<file path="config.mk">
export PLATFORM = ihp-sg13g2
export DESIGN_NAME = mem_access_stage_flat
export DESIGN_NICKNAME = d
export VERILOG_FILES = /design/src/rtl/mem_access_stage_pkg.sv /design/src/rtl/mem_access_stage_if.sv /design/src/rtl/mem_access_stage_dmem_addr_check.sv /design/src/rtl/mem_access_stage.sv /design/src/flat_wrapper.sv
export SDC_FILE = /design/constraint.sdc
export NUM_CORES = 1
export LEC_CHECK = 0
export BUFFER_PORTS_ARGS = -buffer_cell sg13g2_buf_2
export CAP_MARGIN = 20
export CELL_PAD_IN_SITES_DETAIL_PLACEMENT = 1
export CELL_PAD_IN_SITES_GLOBAL_PLACEMENT = 1
export CORE_MARGIN = 20
export CORE_UTILIZATION = 30
export DETAILED_ROUTE_END_ITERATION = 16
export PLACE_DENSITY_LB_ADDON = 0.15
export SLEW_MARGIN = 20
export SYNTH_ARGS = -nofsm -noshare
export SYNTH_HDL_FRONTEND = slang
export SYNTH_SLANG_ARGS = --single-unit
</file>
<file path="constraint.sdc">
create_clock -name clk -period 1.2 [get_ports clk]
set_input_delay 0 -clock clk [delete_from_list [all_inputs] [get_ports clk]]
set_output_delay 0 -clock clk [all_outputs]
set_load 0.02 [all_outputs]
</file>
<file path="src/rtl/mem_access_stage_pkg.sv">
// Shared types and defaults for the MEM pipeline stage: FSM states, bus widths
// and the byte-address to word-index helper.
package mem_access_stage_pkg;

    localparam int WORD_W     = 32;
    localparam int REG_ADDR_W = 5;
    localparam logic [WORD_W-1:0] MEM_BASE_DEF = 32'd1024;

    typedef enum logic [1:0] {
        IDLE,
        ACCESS,
        DONE
    } state_t;

    function automatic logic [WORD_W-1:0] word_index(input logic [WORD_W-1:0] byte_addr,
                                                     input logic [WORD_W-1:0] base);
        return (byte_addr - base) >> 2;
    endfunction

endpackage

</file>
<file path="src/rtl/mem_access_stage_if.sv">
// Data-memory request bus: request/write/address/data out, one-cycle ack strobe back.
// master = MEM stage, slave = data memory.
interface mem_access_stage_if;
    import mem_access_stage_pkg::*;

    logic              mem_req;
    logic              mem_we;
    logic [WORD_W-1:0] mem_addr;
    logic [WORD_W-1:0] mem_wdata;
    logic              mem_ack;
    logic [WORD_W-1:0] mem_rdata;

    modport master (
        output mem_req, mem_we, mem_addr, mem_wdata,
        input  mem_ack, mem_rdata
    );

    modport slave (
        input  mem_req, mem_we, mem_addr, mem_wdata,
        output mem_ack, mem_rdata
    );

endinterface

</file>
<file path="src/rtl/mem_access_stage_dmem_addr_check.sv">
// Combinational word-index computation and alignment/range check for data-memory accesses.
// Zero latency, no backpressure.
module mem_access_stage_dmem_addr_check
    import mem_access_stage_pkg::*;
#(
    parameter logic [WORD_W-1:0] MEM_BASE   = MEM_BASE_DEF,
    parameter int                DMEM_WORDS = 64
) (
    input  logic              acc,
    input  logic [WORD_W-1:0] byte_addr,
    output logic [WORD_W-1:0] word_idx,
    output logic              bad
);

    assign word_idx = word_index(byte_addr, MEM_BASE);

    // Below-base addresses wrap to a huge index, but are rejected explicitly anyway.
    assign bad = acc & ((byte_addr[1:0] != 2'b00)
                      | (word_idx >= WORD_W'(DMEM_WORDS))
                      | (byte_addr < MEM_BASE));

endmodule

</file>
<file path="src/rtl/mem_access_stage.sv">
// MEM stage: issues loads/stores on the data-memory bus and freezes upstream until done.
// Non-memory ops pass through in 0 cycles; an access stalls 1 + (cycles to ack) cycles.
module mem_access_stage
    import mem_access_stage_pkg::*;
#(
    parameter logic [WORD_W-1:0] MEM_BASE    = MEM_BASE_DEF,
    parameter int                DMEM_WORDS  = 64,
    parameter int                TIMEOUT_CYC = 16
) (
    input  logic                  clk,
    input  logic                  rst,
    input  logic                  WB_en_in,
    input  logic                  MEM_R_EN_in,
    input  logic                  MEM_W_EN_in,
    input  logic [WORD_W-1:0]     ALU_result_in,
    input  logic [WORD_W-1:0]     ST_val_in,
    input  logic [REG_ADDR_W-1:0] Dest_in,
    input  logic [WORD_W-1:0]     PC_in,
    mem_access_stage_if.master    mem,
    output logic                  WB_en,
    output logic                  MEM_R_EN,
    output logic [WORD_W-1:0]     ALU_result,
    output logic [WORD_W-1:0]     Mem_read_value,
    output logic [REG_ADDR_W-1:0] Dest,
    output logic [WORD_W-1:0]     PC,
    output logic                  freeze,
    output logic                  mem_err
);

    localparam int               TMO_W    = $clog2(TIMEOUT_CYC) + 1;
    localparam logic [TMO_W-1:0] TMO_LAST = TMO_W'(TIMEOUT_CYC - 1);

    state_t            state_q, state_d;
    logic              acc, bad, tmo_hit;
    logic [WORD_W-1:0] word_idx;
    logic              req_q, we_q, err_q, tmo_flag_q;
    logic [WORD_W-1:0] addr_q, wdata_q, rdata_q;
    logic [TMO_W-1:0]  tmo_cnt_q;

    assign acc = MEM_R_EN_in | MEM_W_EN_in;

    mem_access_stage_dmem_addr_check #(
        .MEM_BASE   (MEM_BASE),
        .DMEM_WORDS (DMEM_WORDS)
    ) u_addr_check (
        .acc       (acc),
        .byte_addr (ALU_result_in),
        .word_idx  (word_idx),
        .bad       (bad)
    );

    // An ack in the final allowed cycle still counts as a completion.
    assign tmo_hit = (state_q == ACCESS) & ~mem.mem_ack & (tmo_cnt_q == TMO_LAST);

    always_ff @(posedge clk) begin
        if (rst) begin
            state_q <= IDLE;
        end else begin
            state_q <= state_d;
        end
    end

    always_comb begin
        state_d = state_q;
        freeze  = 1'b0;
        case (state_q)
            IDLE: begin
                if (acc & ~bad) begin
                    freeze  = 1'b1;
                    state_d = ACCESS;
                end
            end
            ACCESS: begin
                freeze = 1'b1;
                if (mem.mem_ack | tmo_hit) begin
                    state_d = DONE;
                end
            end
            DONE:    state_d = IDLE;
            default: state_d = IDLE;
        endcase
    end

    always_ff @(posedge clk) begin
        if (rst) begin
            req_q      <= 1'b0;
            we_q       <= 1'b0;
            addr_q     <= '0;
            wdata_q    <= '0;
            rdata_q    <= '0;
            err_q      <= 1'b0;
            tmo_flag_q <= 1'b0;
            tmo_cnt_q  <= '0;
        end else begin
            err_q <= ((state_q == IDLE) & bad) | tmo_hit;
            case (state_q)
                IDLE: begin
                    if (acc & ~bad) begin
                        req_q      <= 1'b1;
                        we_q       <= MEM_W_EN_in;
                        addr_q     <= word_idx;
                        wdata_q    <= ST_val_in;
                        tmo_cnt_q  <= '0;
                        tmo_flag_q <= 1'b0;
                    end
                end
                ACCESS: begin
                    tmo_cnt_q <= tmo_cnt_q + TMO_W'(1);
                    if (mem.mem_ack) begin
                        req_q <= 1'b0;
                        if (~we_q) begin
                            rdata_q <= mem.mem_rdata;
                        end
                    end else if (tmo_hit) begin
                        req_q      <= 1'b0;
                        rdata_q    <= '0;
                        tmo_flag_q <= 1'b1;
                    end
                end
                default: ;
            endcase
        end
    end

    assign mem.mem_req   = req_q;
    assign mem.mem_we    = we_q;
    assign mem.mem_addr  = addr_q;
    assign mem.mem_wdata = wdata_q;
    assign mem_err       = err_q;

    // A timed-out load must not write back a fabricated zero.
    assign WB_en          = WB_en_in & ~bad & ~((state_q == DONE) & tmo_flag_q & MEM_R_EN_in);
    assign MEM_R_EN       = MEM_R_EN_in;
    assign ALU_result     = ALU_result_in;
    assign Mem_read_value = (state_q == DONE) ? rdata_q : '0;
    assign Dest           = Dest_in;
    assign PC             = PC_in;

endmodule

</file>
<file path="src/flat_wrapper.sv">
// flat-port wrapper written by rule: the top's interface ports become plain ports
module mem_access_stage_flat import mem_access_stage_pkg::*;
#(
    parameter logic [WORD_W-1:0] MEM_BASE    = MEM_BASE_DEF,
    parameter int                DMEM_WORDS  = 64,
    parameter int                TIMEOUT_CYC = 16
)
  (clk, rst, WB_en_in, MEM_R_EN_in, MEM_W_EN_in, ALU_result_in, ST_val_in, Dest_in, PC_in, WB_en, MEM_R_EN, ALU_result, Mem_read_value, Dest, PC, freeze, mem_err, mem_mem_req, mem_mem_we, mem_mem_addr, mem_mem_wdata, mem_mem_ack, mem_mem_rdata);
  mem_access_stage_if mem_i ();
  input  logic clk;
  input  logic rst;
  input  logic WB_en_in;
  input  logic MEM_R_EN_in;
  input  logic MEM_W_EN_in;
  input  logic [WORD_W-1:0] ALU_result_in;
  input  logic [WORD_W-1:0] ST_val_in;
  input  logic [REG_ADDR_W-1:0] Dest_in;
  input  logic [WORD_W-1:0] PC_in;
  output logic WB_en;
  output logic MEM_R_EN;
  output logic [WORD_W-1:0] ALU_result;
  output logic [WORD_W-1:0] Mem_read_value;
  output logic [REG_ADDR_W-1:0] Dest;
  output logic [WORD_W-1:0] PC;
  output logic freeze;
  output logic mem_err;
  output wire logic [$bits(mem_i.mem_req)-1:0] mem_mem_req;
  output wire logic [$bits(mem_i.mem_we)-1:0] mem_mem_we;
  output wire logic [$bits(mem_i.mem_addr)-1:0] mem_mem_addr;
  output wire logic [$bits(mem_i.mem_wdata)-1:0] mem_mem_wdata;
  input wire logic [$bits(mem_i.mem_ack)-1:0] mem_mem_ack;
  input wire logic [$bits(mem_i.mem_rdata)-1:0] mem_mem_rdata;
  assign mem_mem_req = mem_i.mem_req;
  assign mem_mem_we = mem_i.mem_we;
  assign mem_mem_addr = mem_i.mem_addr;
  assign mem_mem_wdata = mem_i.mem_wdata;
  assign mem_i.mem_ack = mem_mem_ack;
  assign mem_i.mem_rdata = mem_mem_rdata;
  mem_access_stage #(.MEM_BASE(MEM_BASE), .DMEM_WORDS(DMEM_WORDS), .TIMEOUT_CYC(TIMEOUT_CYC)) u_core (.clk(clk), .rst(rst), .WB_en_in(WB_en_in), .MEM_R_EN_in(MEM_R_EN_in), .MEM_W_EN_in(MEM_W_EN_in), .ALU_result_in(ALU_result_in), .ST_val_in(ST_val_in), .Dest_in(Dest_in), .PC_in(PC_in), .mem(mem_i), .WB_en(WB_en), .MEM_R_EN(MEM_R_EN), .ALU_result(ALU_result), .Mem_read_value(Mem_read_value), .Dest(Dest), .PC(PC), .freeze(freeze), .mem_err(mem_err));
endmodule
</file>
* Yosys cells after proc, flatten, opt, wreduce, memory -nomap -nowiden
Cells that the tools add are included. Widths: inputs -> output; s select.
Storage, ports and cells: register bits after elaboration 105, bits of input ports 139, output and inout bits 171
Operators by class: $add $sub $neg 2, order comparisons 2, equal/unequal tests 9, mux-type cells 19, bitwise gates (word level) 17, reduce and logical (&&, ||, !) cells 10
Operator list (number):
- $mux 32 | 4
- $lt 32x11->1 const B | 1
- $sub 32x11->32 const B | 1
- $ge 30x7->1 const B | 1
- $pmux 5 s2 | 1
- $and 1x1->1 | 9
- $mux 1 | 7
- $ne 2x2->1 const B | 3
- $pmux 1 s2 | 3
- $reduce_and 2->1 | 3
- $reduce_and 3->1 | 2
- $reduce_bool 2->1 | 3
- $add 5x1->5 const B | 1
- $eq 5x4->1 const B | 1
- $mux 5 | 1
- $or 1x1->1 | 5
- $mux 2 | 2
- $ne 2x1->1 const B | 2
- $pmux 2 s2 | 1
- $reduce_and 4->1 | 1
- $ne 3x2->1 const B | 1
- $not 1->1 | 3
- $eq 2x1->1 const B | 1
- $eq 2x2->1 const B | 1
- $logic_not 2->1 | 1

* Depth between registers and ports, before layout
Gate-level depths: netlist of the first run.
depth after elaboration 9, depth in mapped cells 7, depth with buffers taken out 5

* By module
From an unflattened synthesis of the first run, not the netlist that was laid out.
Second synthesis, totals: cells, all modules 675, area, all modules 10554.4 um2
Modules (own cells, without submodules):
- mem_access_stage | instances 1, cells an instance 600, area each 9747.0 um2
- mem_access_stage_dmem_addr_check | instances 1, cells an instance 75, area each 807.4 um2

* Worst setup path before layout of the first run
OpenSTA, ideal clock, no wires.
kind input to register, from input ALU_result_in[20], to register u_core.addr_q[0] (netlist: u_core.mem.mem_addr[0]), arrival time 0.962 ns, path slack 0.116 ns, stages on the path 7, path buffers 2, cell sequence nor4_2 nand4_1 nor4_2 and2_1 buf_8 buf_16 mux2_1
On the way: word-level cells in the longest chain between the ends 8, elaborated cells between the ends (all ways) 9, classes of those cells add/sub (1); order compare (2); bitwise (5); reduce/logical (1)
Ends and longest elaborated chain:
- start: declaration | line flat_wrapper.sv:15 | input logic [WORD_W-1:0] ALU_result_in;
- $sub 32x11->32 | line mem_access_stage_pkg.sv:17 | return (byte_addr - base) >> 2;
- $ge 30x7->1 | line mem_access_stage_dmem_addr_check.sv:19 | | (word_idx >= WORD_W'(DMEM_WORDS))
- $or 1x1->1 | line mem_access_stage_dmem_addr_check.sv:19
- $or 1x1->1 * | line mem_access_stage_dmem_addr_check.sv:20 | | (byte_addr < MEM_BASE));
- $and 1x1->1 * | line mem_access_stage_dmem_addr_check.sv:18 | assign bad = acc & ((byte_addr[1:0] != 2'b00)
- $not 1->1 * | line mem_access_stage.sv:98 | if (acc & ~bad) begin
- $and 1x1->1 * | line mem_access_stage.sv:98
- $reduce_and 2->1 (no source line) *
- end signal: assignment | line mem_access_stage.sv:101 | addr_q <= word_idx;
- end: declaration | line mem_access_stage.sv:37 | logic [WORD_W-1:0] addr_q, wdata_q, rdata_q;
Mark *: on every way between the ends. The rest lies on a longest branch, timed or not. A chain may end at the register's enable or synchronous reset.

* Worst setup path in the final report of the first run
from register u_core.tmo_cnt_q[4], to register u_core.rdata_q[2]
On the way: word-level cells in the longest chain between the ends 4
Ends and longest elaborated chain:
- start: declaration | line mem_access_stage.sv:38 | logic [TMO_W-1:0] tmo_cnt_q;
- start signal: assignment | line mem_access_stage.sv:108 | tmo_cnt_q <= tmo_cnt_q + TMO_W'(1);
- $eq 5x4->1 | line mem_access_stage.sv:53 | assign tmo_hit = (state_q == ACCESS) & ~mem.mem_ack & (tmo_cnt_q == TMO_LAST);
- $and 1x1->1 | line mem_access_stage.sv:53
- $reduce_bool 2->1 (no source line)
- $reduce_and 3->1 (no source line)
- end signal: assignment | line mem_access_stage.sv:112 | rdata_q <= mem.mem_rdata;
- end: declaration | line mem_access_stage.sv:37
Every way passes these cells.

==> run metrics, run 1 <==
Post-Synthesis Cell Area 9520 um2; core area 30880 um2; Die Span X 218.1 um; drt total wl 25260 um; crit path DAT around 1.3 ns; full die area 47590 um2; row cnt 46; sequential area share after synthesis 0.5403; CTS tree built; ratio of cells with drive above 1 in the final layout 0.2996; status finished with violations; Inst Count DP about 850; skew final ~0.0059 ns; Num CTS Buffers 17; max-cap viol count 0; RSZ-0062 raised after global routing yes; Initial Util 0.3083; I/O Buffers about 230; Total Power approximately 0.0083 W; critical path class reg -> reg; ys flop type dfrbpq_1; crit-path leading delay family simple AND/OR/NAND/NOR gates; setup ws final 0.08448 ns; Setup violations, final 0; worst-margin pin slew around 0.20 ns; Die Span Y about 220 um; Fin. Hold Viols 0; n_taps 0; CTS root buf buf_8; worst min-delay path category in -> out; Final Wtd Congestion ~0.57; initial antenna violation count 0; WL/cell 26.64 um; Cell Count, Final, Fillers Out around 950; critical path's largest stage delay roughly 0.19 ns; Avg Cell Area, Syn 17.31 um2; failing checks max-fanout violations; final net count around 1100; r2r worst-path depth 7; initial DRC count ~140; ANT cells 0; clk buf depth 2; vias per inst 4.754; DR WL Metal3 roughly 11000 um; crit path cell chain nand3b_1 -> or3_1 -> a21oi_2 -> buf_8 -> buf_1 -> nand3_1 -> a21oi_1; Hold Crit Start PC_in[18]; largest net degree at the start of global routing 17; Setup crit start u_core.tmo_cnt_q[4]; Crit. path cell count 7; Routed Metal2 length between 10000 and 15000 um; GR Overflow Total 0; Worst slew margin 0.9200; Final Max Tran Viols 0; Tmin final about 1.1 ns; pwr dens between 500 and 600 nW/um2; Metal4 WL post-DR between 200 and 300 um; total number of vias about 4500; TritonRoute pass-1 iters 4; Final Cycle Share 0.9296; endpoint class of the critical path flop; vias in the first global route between 5000 and 6000; CP bufs+invs 2; synth-to-layout area growth 49.57%; I/O pins 310; global-route wire length before repair between 30000 and 40000 um; Critical Path Fanout Max 7; HPWL after DPL roughly 20000 um; FMAX ~900 MHz; Reg-to-Reg Start u_core.tmo_cnt_q[4]; Req. time, crit path roughly 1.4 ns; Cell variety after synth 32; latest clock arrival within the worst-skew pair around 0.30 ns; Hold Path Cell Cnt 0; worst vdd ir 9.214 mV; Synth Warn # 1; CP max stage cell dfrbpq_1; DRC viols 0; post-place setup slack -0.06186 ns; max-fanout violation count 1; post-route ant nets 0; Leakage 1067 nW; H-tree depth 4; Hold WS ~0.000016 ns; GR Util All Layers 0.07030; TritonCTS sink count ~110; Filler cells around 2100; #FFs+latches synth 105; Post-Route Utilization 0.4611; Startpoint Class flop; Gate Count Post-Synth between 500 and 600; Reg clk slew, reported paths ~0.030 ns
==> synth_stat cells (all sizes together), types with 3 or more instances <==
master | number | share of area
inv | 3 | 0.0017
nand3 | 34 | 0.032
and2 | 61 | 0.058
dfrbpq | 105 | 0.54
xnor2 | 3 | 0.0046
nand2 | 38 | 0.029
nor4 | 7 | 0.010
nand2b | 5 | 0.0048
mux2 | 39 | 0.074
nor3 | 4 | 0.0038
buf | 110 | 0.10
nor2b | 80 | 0.076
a21oi | 36 | 0.035
nor2 | 9 | 0.0069
==> power breakdown <==
part | switching (W) | internal [W]
combinational | 0.000234 | 0.000296
clock | 0.00104 | 0.00201
sequential | 0.000000296 | 0.00474
==> placed cells by master (no fill, tap or decap), types with 2 or more instances in the layout <==
master,count
nor3_1,4
nor4_2,2
buf_16,16
a21oi_1,35
nand3_1,34
nand2b_1,5
nand3b_1,2
xnor2_1,3
tiehi,105
inv_1,10
nor4_1,5
buf_1,47
nor2b_1,79
tielo,2
dfrbpq_1,104
and2_1,60
dlygate4sd3_1,73
o21ai_1,2
nor2_1,9
nand2_1,38
buf_8,19
buf_2,240
mux2_1,39
==> sequential cells by signal (all words and copies together), names as in the netlist <==
name	flops
u_core.state_q	2
u_core.mem.mem_we	1
u_core.mem.mem_req	1
u_core.tmo_flag_q	1
u_core.mem_err	1
u_core.rdata_q	32
u_core.tmo_cnt_q	5
u_core.mem.mem_wdata	32
u_core.mem.mem_addr	30
==> per-stage QoR <==
step / cell area [um2] / setup TNS [ns]
global route: 14240 / -0.06244
CTS: 14130 / 0
floorplan: 10280 / 0
global placement: 12080 / -2.182
finish: 14240 / 0
detailed placement: 12080 / -2.473
==> metal layers <==
layer,GRT usage,vias to the layer above,part of all wire
Metal1,-,2480,-
Metal2,0.1769,1993,0.56
Metal3,0.1103,34,0.42
Metal4,0.001476,0,0.012
Metal5,0,-,0
==> cells by family (layout without fill, tap and decap cells) <==
kind of cell,Yosys count,count (layout),share of synthesized area
DFF,105,105,0.5403
and+or+nand+nor,245,245,0.2300
muxes,39,39,0.07433
xor gates and xnor gates,4,4,0.006099
AOI/OAI and AO/OA,42,42,0.04212
buffers and inverters,113,406,0.1056
other,2,107,0.001525
==> worst paths after layout <==
path	end	slack, ns
max	u_core.rdata_q[2]	0.08
min	PC[18]	0.00002
max reg2reg	u_core.rdata_q[2]	0.08
min reg2reg	u_core.mem.mem_addr[16]	0.27
==> area by class of cell <==
class	count	area, um2	share of cell area
clock inverters	7	38.10	0.002676
repair buffers	379	4150	0.2914
flip-flops and latches	105	5146	0.3614
tie cells	107	776.6	0.05454
multi-input cells	330	3364	0.2362
inverters	3	16.33	0.001147
clock buffers	17	749.3	0.05262
==> what timing repair did <==
| action | 4_1_cts | 5_1_grt |
|---|---|---|
| pin swaps | 1 | 10 |
| gates resized for setup | 8 | 16 |
| endpoints found under the hold margin | 75 | 0 |
| setup buffers | 2 | 1 |
| endpoints found under the setup margin | 41 | 48 |
| hold buffers | 73 | 0 |
| cloned | 0 | 0 |
Power figures use the tool's default switching activity.
==> run 2, diff against run 1 <==
--- a/config.mk
+++ b/config.mk
@@ -5,6 +5,7 @@
 export SDC_FILE = /design/constraint.sdc
 export NUM_CORES = 1
 export LEC_CHECK = 0
+export ABC_AREA = 1
 export BUFFER_PORTS_ARGS = -buffer_cell sg13g2_buf_2
 export CAP_MARGIN = 20
 export CELL_PAD_IN_SITES_DETAIL_PLACEMENT = 1
==> run metrics, run 2 <==
ANT cells 0 (unchanged); critical path's largest stage delay 0.19 ns (about the same); setup ws final -0.1034 ns (was 0.08448 ns); final net count 1228 (was 1082); full die area 49140 um2 (was 47590 um2); CTS tree built (unchanged); max-fanout violation count 1 (unchanged); #FFs+latches synth 105 (unchanged); worst-margin pin slew 0.1874 ns (was 0.2007 ns); Startpoint Class flop (unchanged); Req. time, crit path 1.38 ns (was 1.37 ns); Synth area leaders dfrbpq_1 (52%), nand2_1 (9.0%), buf_1 (6.6%) (was dfrbpq_1 (54%), buf_1 (7.8%), nor2b_1 (7.6%)); vias in the first global route 5676 (was 5269); TritonRoute pass-1 iters 4 (unchanged); Final Max Tran Viols 0 (unchanged); DRC viols 0 (unchanged); most frequent cells in the layout buf_2 (249), tiehi (105), dfrbpq_1 (104), nand2_1 (102), dlygate4sd3_1 (73) (was buf_2 (240), tiehi (105), dfrbpq_1 (104), nor2b_1 (79), dlygate4sd3_1 (73)); top post-synthesis cells by count nand2_1 (123), dfrbpq_1 (105), buf_1 (90), nor2_1 (57), inv_1 (49) (was dfrbpq_1 (105), buf_1 (102), nor2b_1 (80), and2_1 (61), mux2_1 (39)); Avg Cell Area, Syn 15.14 um2 (was 17.31 um2); CTS root buf buf_8 (unchanged); pwr dens 548.2 nW/um2 (was 584.4 nW/um2); crit path cell chain nand2_2 -> nor2_2 -> inv_2 -> nor2_2 -> inv_2 -> nor3_2 -> nand2b_1 -> nand2_2 -> nor2b_2 -> buf_8 -> inv_8 -> buf_16 -> buf_16 -> nand2_2 -> a21oi_1 (was nand3b_1 -> or3_1 -> a21oi_2 -> buf_8 -> buf_1 -> nand3_1 -> a21oi_1); part of the power in the clock network 0.371 (was 0.367); Fin. Hold Viols 0 (unchanged); logic gate share of total power 0.061 (was 0.064); Die Span Y 221.7 um (was 218.1 um); Die Span X 221.7 um (was 218.1 um); critical path class reg -> reg (unchanged); Cell Count, Final, Fillers Out 1094 (was 948); RSZ-0062 raised after global routing yes (unchanged); GR Overflow Total 0 (unchanged); most common cell after layout, fill and taps aside buf_2 (unchanged); Cell variety after synth 27 (was 32); Synth Warn # 1 (unchanged); H-tree depth 4 (unchanged); DR WL Metal3 11230 um (was 10730 um); Inst Count DP 982 (was 848); sequential area share after synthesis 0.5194 (was 0.5403); crit path DAT 1.48 ns (was 1.28 ns); Initial Util 0.3072 (was 0.3083); initial antenna violation count 0 (unchanged); TritonCTS sink count 105 (unchanged); endpoint class of the critical path flop (unchanged); ratio of cells with drive above 1 in the final layout 0.3528 (was 0.2996); Switching Share 0.1566 (was 0.1532); most frequent cell after synthesis nand2_1 (was dfrbpq_1); initial DRC count 126 (was 141); Reg clk slew, reported paths 0.03 ns (about the same); total number of vias 5014 (was 4507); GR Util All Layers 0.07263 (was 0.07030); I/O pins 310 (unchanged); status finished with violations (unchanged); Worst slew margin 0.9253 (was 0.9200); synth-to-layout area growth 53.43% (was 49.57%); FMAX 767.2 MHz (was 896.4 MHz); largest net degree at the start of global routing 17 (unchanged); internal power 0.007024 W (was 0.007045 W); vias per inst 4.583 (was 4.754); Gate Count Post-Synth 654 (was 550); CP max stage cell dfrbpq_1 (unchanged); Post-Synthesis Cell Area 9903 um2 (was 9520 um2); global-route wire length before repair 39990 um (was 37740 um); row cnt 47 (was 46); worst vdd ir 20.68 mV (was 9.214 mV); top cell type's share of synthesized area 0.5194 (was 0.5403); Routed Metal2 length 15200 um (was 14230 um); post-synth top area cell dfrbpq_1 (unchanged); Leakage 1078 nW (was 1067 nW); HPWL after DPL 21030 um (was 20490 um); Flop pwr share 0.569 (about the same); Critical Path Fanout Max 8 (was 7); latest clock arrival within the worst-skew pair 0.30 ns (about the same); Setup violations, final 32 (was 0); n_taps 0 (unchanged); drt total wl 26650 um (was 25260 um); Final Cycle Share 1.086 (was 0.9296); post-place setup slack -0.2040 ns (was -0.06186 ns); ys flop type dfrbpq_1 (unchanged); post-route ant nets 0 (unchanged); worst min-delay path category in -> out (unchanged); most used cell, CP nand2_2; WL/cell 24.36 um (was 26.64 um); Tmin final 1.303 ns (was 1.116 ns); Metal4 WL post-DR 222 um (was 296 um); skew final 0.004979 ns (was 0.005869 ns); I/O Buffers 233 (unchanged); clk buf depth 2 (unchanged); max-cap viol count 0 (unchanged); Num CTS Buffers 17 (unchanged); sw power 0.001304 W (was 0.001275 W); Final Wtd Congestion 0.5658 (was 0.5686); Max Used Layer Metal4 (unchanged); failing checks max-fanout violations, negative setup slack (was max-fanout violations); setup TNS -2.655 ns (was 0 ns); core area 32230 um2 (was 30880 um2)
## run 2: changes by cell type after synthesis, sizes merged, moves of 5 or more
cell / delta
a21oi: +6
and2: -60
and3: +23
inv: +48
mux2: -39
nand2: +87
nand3: +7
nor2: +87
nor2b: -43
nor4: -5
## run 2: kinds of logic (layout without fill, tap and decap cells)
kind of cell	count (synthesis)	in the layout	share of synthesized area
simple gates	340	340	0.2977
flops	105	105	0.5194
buf+inv	160	495	0.1383
other cells	2	107	0.001466
compound gates	47	47	0.04306
## run 2: through the flow
step                total power [W]  utilization  hold slack, ns  cell area, um2
floorplan                  0.004994            -         0.09140           10680
CTS                        0.008413       0.4704      0.00007988           15160
detailed placement         0.005129       0.3959      0.00007988           12760
finish                     0.008329       0.4714      0.00001566           15190
global route               0.008583       0.4714       0.0001301           15190
global placement           0.005128       0.3959      0.00007988           12760
## run 2: final cells by class
cell class | count | area (um2)
flip-flops and latches | 105 | 5146
fillers | 2254 | 17040
clock buffers | 17 | 749.3
repair buffers | 420 | 4641
inverters | 51 | 295.7
multi-input cells | 387 | 3547
tie cells | 107 | 776.6
clock inverters | 7 | 38.10
## run 2: worst paths after layout
path                           start                 endpoint  slack [ns]  depth (start not counted)
min                         PC_in[9]                    PC[9]     0.00002                          0
max              u_core.tmo_cnt_q[1]        u_core.rdata_q[7]       -0.10                         15
min reg2reg  u_core.mem.mem_addr[18]  u_core.mem.mem_addr[18]        0.28                          1
max reg2reg      u_core.tmo_cnt_q[1]        u_core.rdata_q[7]       -0.10                         15
## run 2: power groups by stage
stage          Combinational (W)  Clock [W]  Sequential (W)
2_1_floorplan           0.000210          0         0.00478
3_3_place_gp            0.000345          0         0.00478
3_5_place_dp            0.000346          0         0.00478
4_1_cts                 0.000498    0.00318         0.00474
5_1_grt                 0.000548    0.00330         0.00473
6_report                0.000504    0.00309         0.00474
## run 2: timing repair
| action | in CTS | in global routing |
|---|---|---|
| endpoints found under the hold margin | 71 | 0 |
| pin swaps | 22 | 10 |
| gates resized for setup | 44 | 19 |
| hold buffers | 73 | 0 |
| setup buffers | 22 | 8 |
| endpoints found under the setup margin | 56 | 76 |
## run 2: per-layer routing
layer | vias to the layer above | global-route usage
Metal3 | 27 | 0.1090
Metal1 | 2817 | -
Metal4 | 0 | 0.0001806
Metal2 | 2170 | 0.1903
Metal5 | - | 0
## run 2: worst max-delay path: cells and delay by family, from the launching register on
| kind | cells | cell delay [ns] |
|---|---|---|
| and+or+nand+nor | 8 | 0.56 |
| AOI/OAI and AO/OA | 1 | 0.06 |
| DFF | 1 | 0.19 |
| buffers and inverters | 6 | 0.39 |
==> run 3, diff against run 2 <==
--- a/config.mk
+++ b/config.mk
@@ -10,9 +10,9 @@
 export CAP_MARGIN = 20
 export CELL_PAD_IN_SITES_DETAIL_PLACEMENT = 1
 export CELL_PAD_IN_SITES_GLOBAL_PLACEMENT = 1
-export CORE_MARGIN = 20
 export CORE_UTILIZATION = 30
 export DETAILED_ROUTE_END_ITERATION = 16
+export GPL_ROUTABILITY_DRIVEN = 1
 export PLACE_DENSITY_LB_ADDON = 0.15
 export SLEW_MARGIN = 20
 export SYNTH_ARGS = -nofsm -noshare
==> run metrics, run 3 (same netlist as run 2, synthesis figures left out) <==
skew final 0.002632 ns (was 0.004979 ns); FMAX 747.4 MHz (was 767.2 MHz); setup ws final -0.1379 ns (was -0.1034 ns); Filler cells 2305 (was 2254); synth-to-layout area growth 53.28% (was 53.43%); total number of vias 5035 (was 5014); Inst Count DP 987 (was 982); Final Cycle Share 1.115 (was 1.086); GR Util All Layers 0.07377 (was 0.07263); row cnt 47 (unchanged); Critical Path Fanout Max 8 (unchanged); GR Overflow Total 0 (unchanged); Final Wtd Congestion 0.5691 (was 0.5658); Reg clk slew, reported paths 0.03 ns (about the same); ratio of cells with drive above 1 in the final layout 0.3297 (was 0.3528); max-fanout violation count 1 (unchanged); pwr dens 554.7 nW/um2 (was 548.2 nW/um2); initial antenna violation count 0 (unchanged); CP max stage cell dfrbpq_2 (was dfrbpq_1); DR WL Metal3 10870 um (was 11230 um); Multi-input gate area 3489 um2 (was 3547 um2); max-cap viol count 0 (unchanged); critical path's largest stage delay 0.19 ns (about the same); most common cell after layout, fill and taps aside buf_2 (unchanged); CP bufs+invs 4 (was 6); HPWL after DPL 20280 um (was 21030 um); RSZ-0062 raised after global routing yes (unchanged); vias per inst 4.524 (was 4.583); Setup violations, final 32 (unchanged); worst vdd ir 13.05 mV (was 20.68 mV); CTS root buf buf_8 (unchanged); crit path cell chain nand2_2 -> nor2_2 -> inv_2 -> nor2_2 -> inv_2 -> nor3_2 -> nand2b_2 -> nand2_2 -> nor2b_2 -> buf_8 -> buf_1 -> nand3_1 -> a21oi_1 (was nand2_2 -> nor2_2 -> inv_2 -> nor2_2 -> inv_2 -> nor3_2 -> nand2b_1 -> nand2_2 -> nor2b_2 -> buf_8 -> inv_8 -> buf_16 -> buf_16 -> nand2_2 -> a21oi_1); crit path DAT 1.51 ns (was 1.48 ns); dpl cell area 12700 um2 (was 12760 um2); Leakage 1057 nW (was 1078 nW); TritonCTS sink count 105 (unchanged); H-tree depth 4 (unchanged); Hold Crit Start PC_in[30] (was PC_in[9]); Setup crit start u_core.tmo_cnt_q[0] (was u_core.tmo_cnt_q[1]); Post-Route Utilization 0.4721 (was 0.4714); Die Span Y 216.7 um (was 221.7 um); worst-margin pin slew 0.2140 ns (was 0.1874 ns); CTS tree built (unchanged); vias in the first global route 5643 (was 5676); Die Span X 216.7 um (was 221.7 um); Initial Util 0.3080 (was 0.3072); post-route cell area 15180 um2 (was 15190 um2); Cell Count, Final, Fillers Out 1113 (was 1094); n_taps 0 (unchanged); final net count 1239 (was 1228); Num CTS Buffers 17 (unchanged); failing checks max-fanout violations, negative setup slack (unchanged); crit-path leading delay family simple AND/OR/NAND/NOR gates (unchanged); critical path class reg -> reg (unchanged); status finished with violations (unchanged); clk buf depth 2 (unchanged); drt total wl 26130 um (was 26650 um); largest net degree at the start of global routing 17 (unchanged); core area 32150 um2 (was 32230 um2); Routed Metal2 length 15210 um (was 15200 um); I/O Buffers 233 (unchanged); Reg-to-Reg Start u_core.tmo_cnt_q[0] (was u_core.tmo_cnt_q[1]); Max Used Layer Metal4 (unchanged); FF+latch area 5147 um2 (was 5146 um2); full die area 46950 um2 (was 49140 um2); DRC viols 0 (unchanged); ANT cells 0 (unchanged); most frequent cells in the layout buf_2 (246), nand2_1 (116), tiehi (105), dfrbpq_1 (103), buf_1 (90) (was buf_2 (249), tiehi (105), dfrbpq_1 (104), nand2_1 (102), dlygate4sd3_1 (73)); Worst slew margin 0.9146 (was 0.9253); endpoint class of the critical path flop (unchanged); TritonRoute pass-1 iters 4 (unchanged); I/O pins 310 (unchanged); Fin. Hold Viols 0 (unchanged); global-route wire length before repair 39730 um (was 39990 um); latest clock arrival within the worst-skew pair 0.30 ns (about the same); Final Max Tran Viols 0 (unchanged); Tmin final 1.338 ns (was 1.303 ns); worst min-delay path category in -> out (unchanged); Startpoint Class flop (unchanged); WL/cell 23.48 um (was 24.36 um); Metal4 WL post-DR 50 um (was 222 um); flop2flop setup slack -0.14 ns (was -0.10 ns); initial DRC count 134 (was 126); post-route ant nets 0 (unchanged); Req. time, crit path 1.37 ns (was 1.38 ns)
[run 3: changes by cell type in the layout (fill, tap and decap cells not counted), moves of 3 or more]
| cell | before | now |
|---|---|---|
| buf_2 | 249 | 246 |
| a21oi_1 | 31 | 34 |
| nand2_1 | 102 | 116 |
| a21oi_2 | 11 | 8 |
| buf_1 | 67 | 90 |
| buf_16 | 21 | 18 |
| nand2_2 | 23 | 9 |
[run 3: per-layer routing]
metal   vias to the layer above  track usage
Metal1                     2848            -
Metal2                     2175       0.1919
Metal3                       12       0.1119
Metal4                        0            0
Metal5                        -            0
[run 3: final timing paths]
kind	to	cells past startpoint
setup / recovery	u_core.rdata_q[12]	13
hold / removal	PC[30]	0
setup reg to reg	u_core.rdata_q[12]	13
hold reg to reg	u_core.mem.mem_addr[18]	1
[run 3: cell type report]
class / instances / share of cell area
Inverter: 51 / 0.01948
Multi-Input combinational cell: 387 / 0.2299
Clock inverter: 7 / 0.002510
Clock buffer: 25 / 0.05319
Tie cell: 107 / 0.05116
Sequential cell: 105 / 0.3391
Timing Repair Buffer: 431 / 0.3047
[run 3: stage by stage]
| stage | total power [W] | hold WS, ns | setup WS [ns] | setup TNS [ns] |
|---|---|---|---|---|
| final | 0.008420 | 0.00001589 | -0.1379 | -3.336 |
| after global routing | 0.008687 | 0.0001441 | -0.2641 | -7.248 |
| after CTS | 0.008497 | 0.00007988 | -0.09867 | -2.319 |
| after detailed placement | 0.005130 | 0.00007988 | -0.3347 | -21.83 |
| after global placement | 0.005129 | 0.00007988 | -0.2961 | -19.30 |
| after floorplan | 0.004994 | 0.09140 | 0.002125 | 0 |
[run 3: timing repair]
action                                  4_1_cts  5_1_grt
pin swaps                                     8       19
hold buffers                                 73        0
setup buffers                                15       14
resized for setup                            24       25
endpoints found under the hold margin        73        0
endpoints found under the setup margin      116      108
[run 3: where the power goes]
part	internal, W	total, W	switching (W)
Clock	0.00209	0.00317	0.00108
Combinational	0.000278	0.000512	0.000233
Sequential	0.00474	0.00474	0.000000266
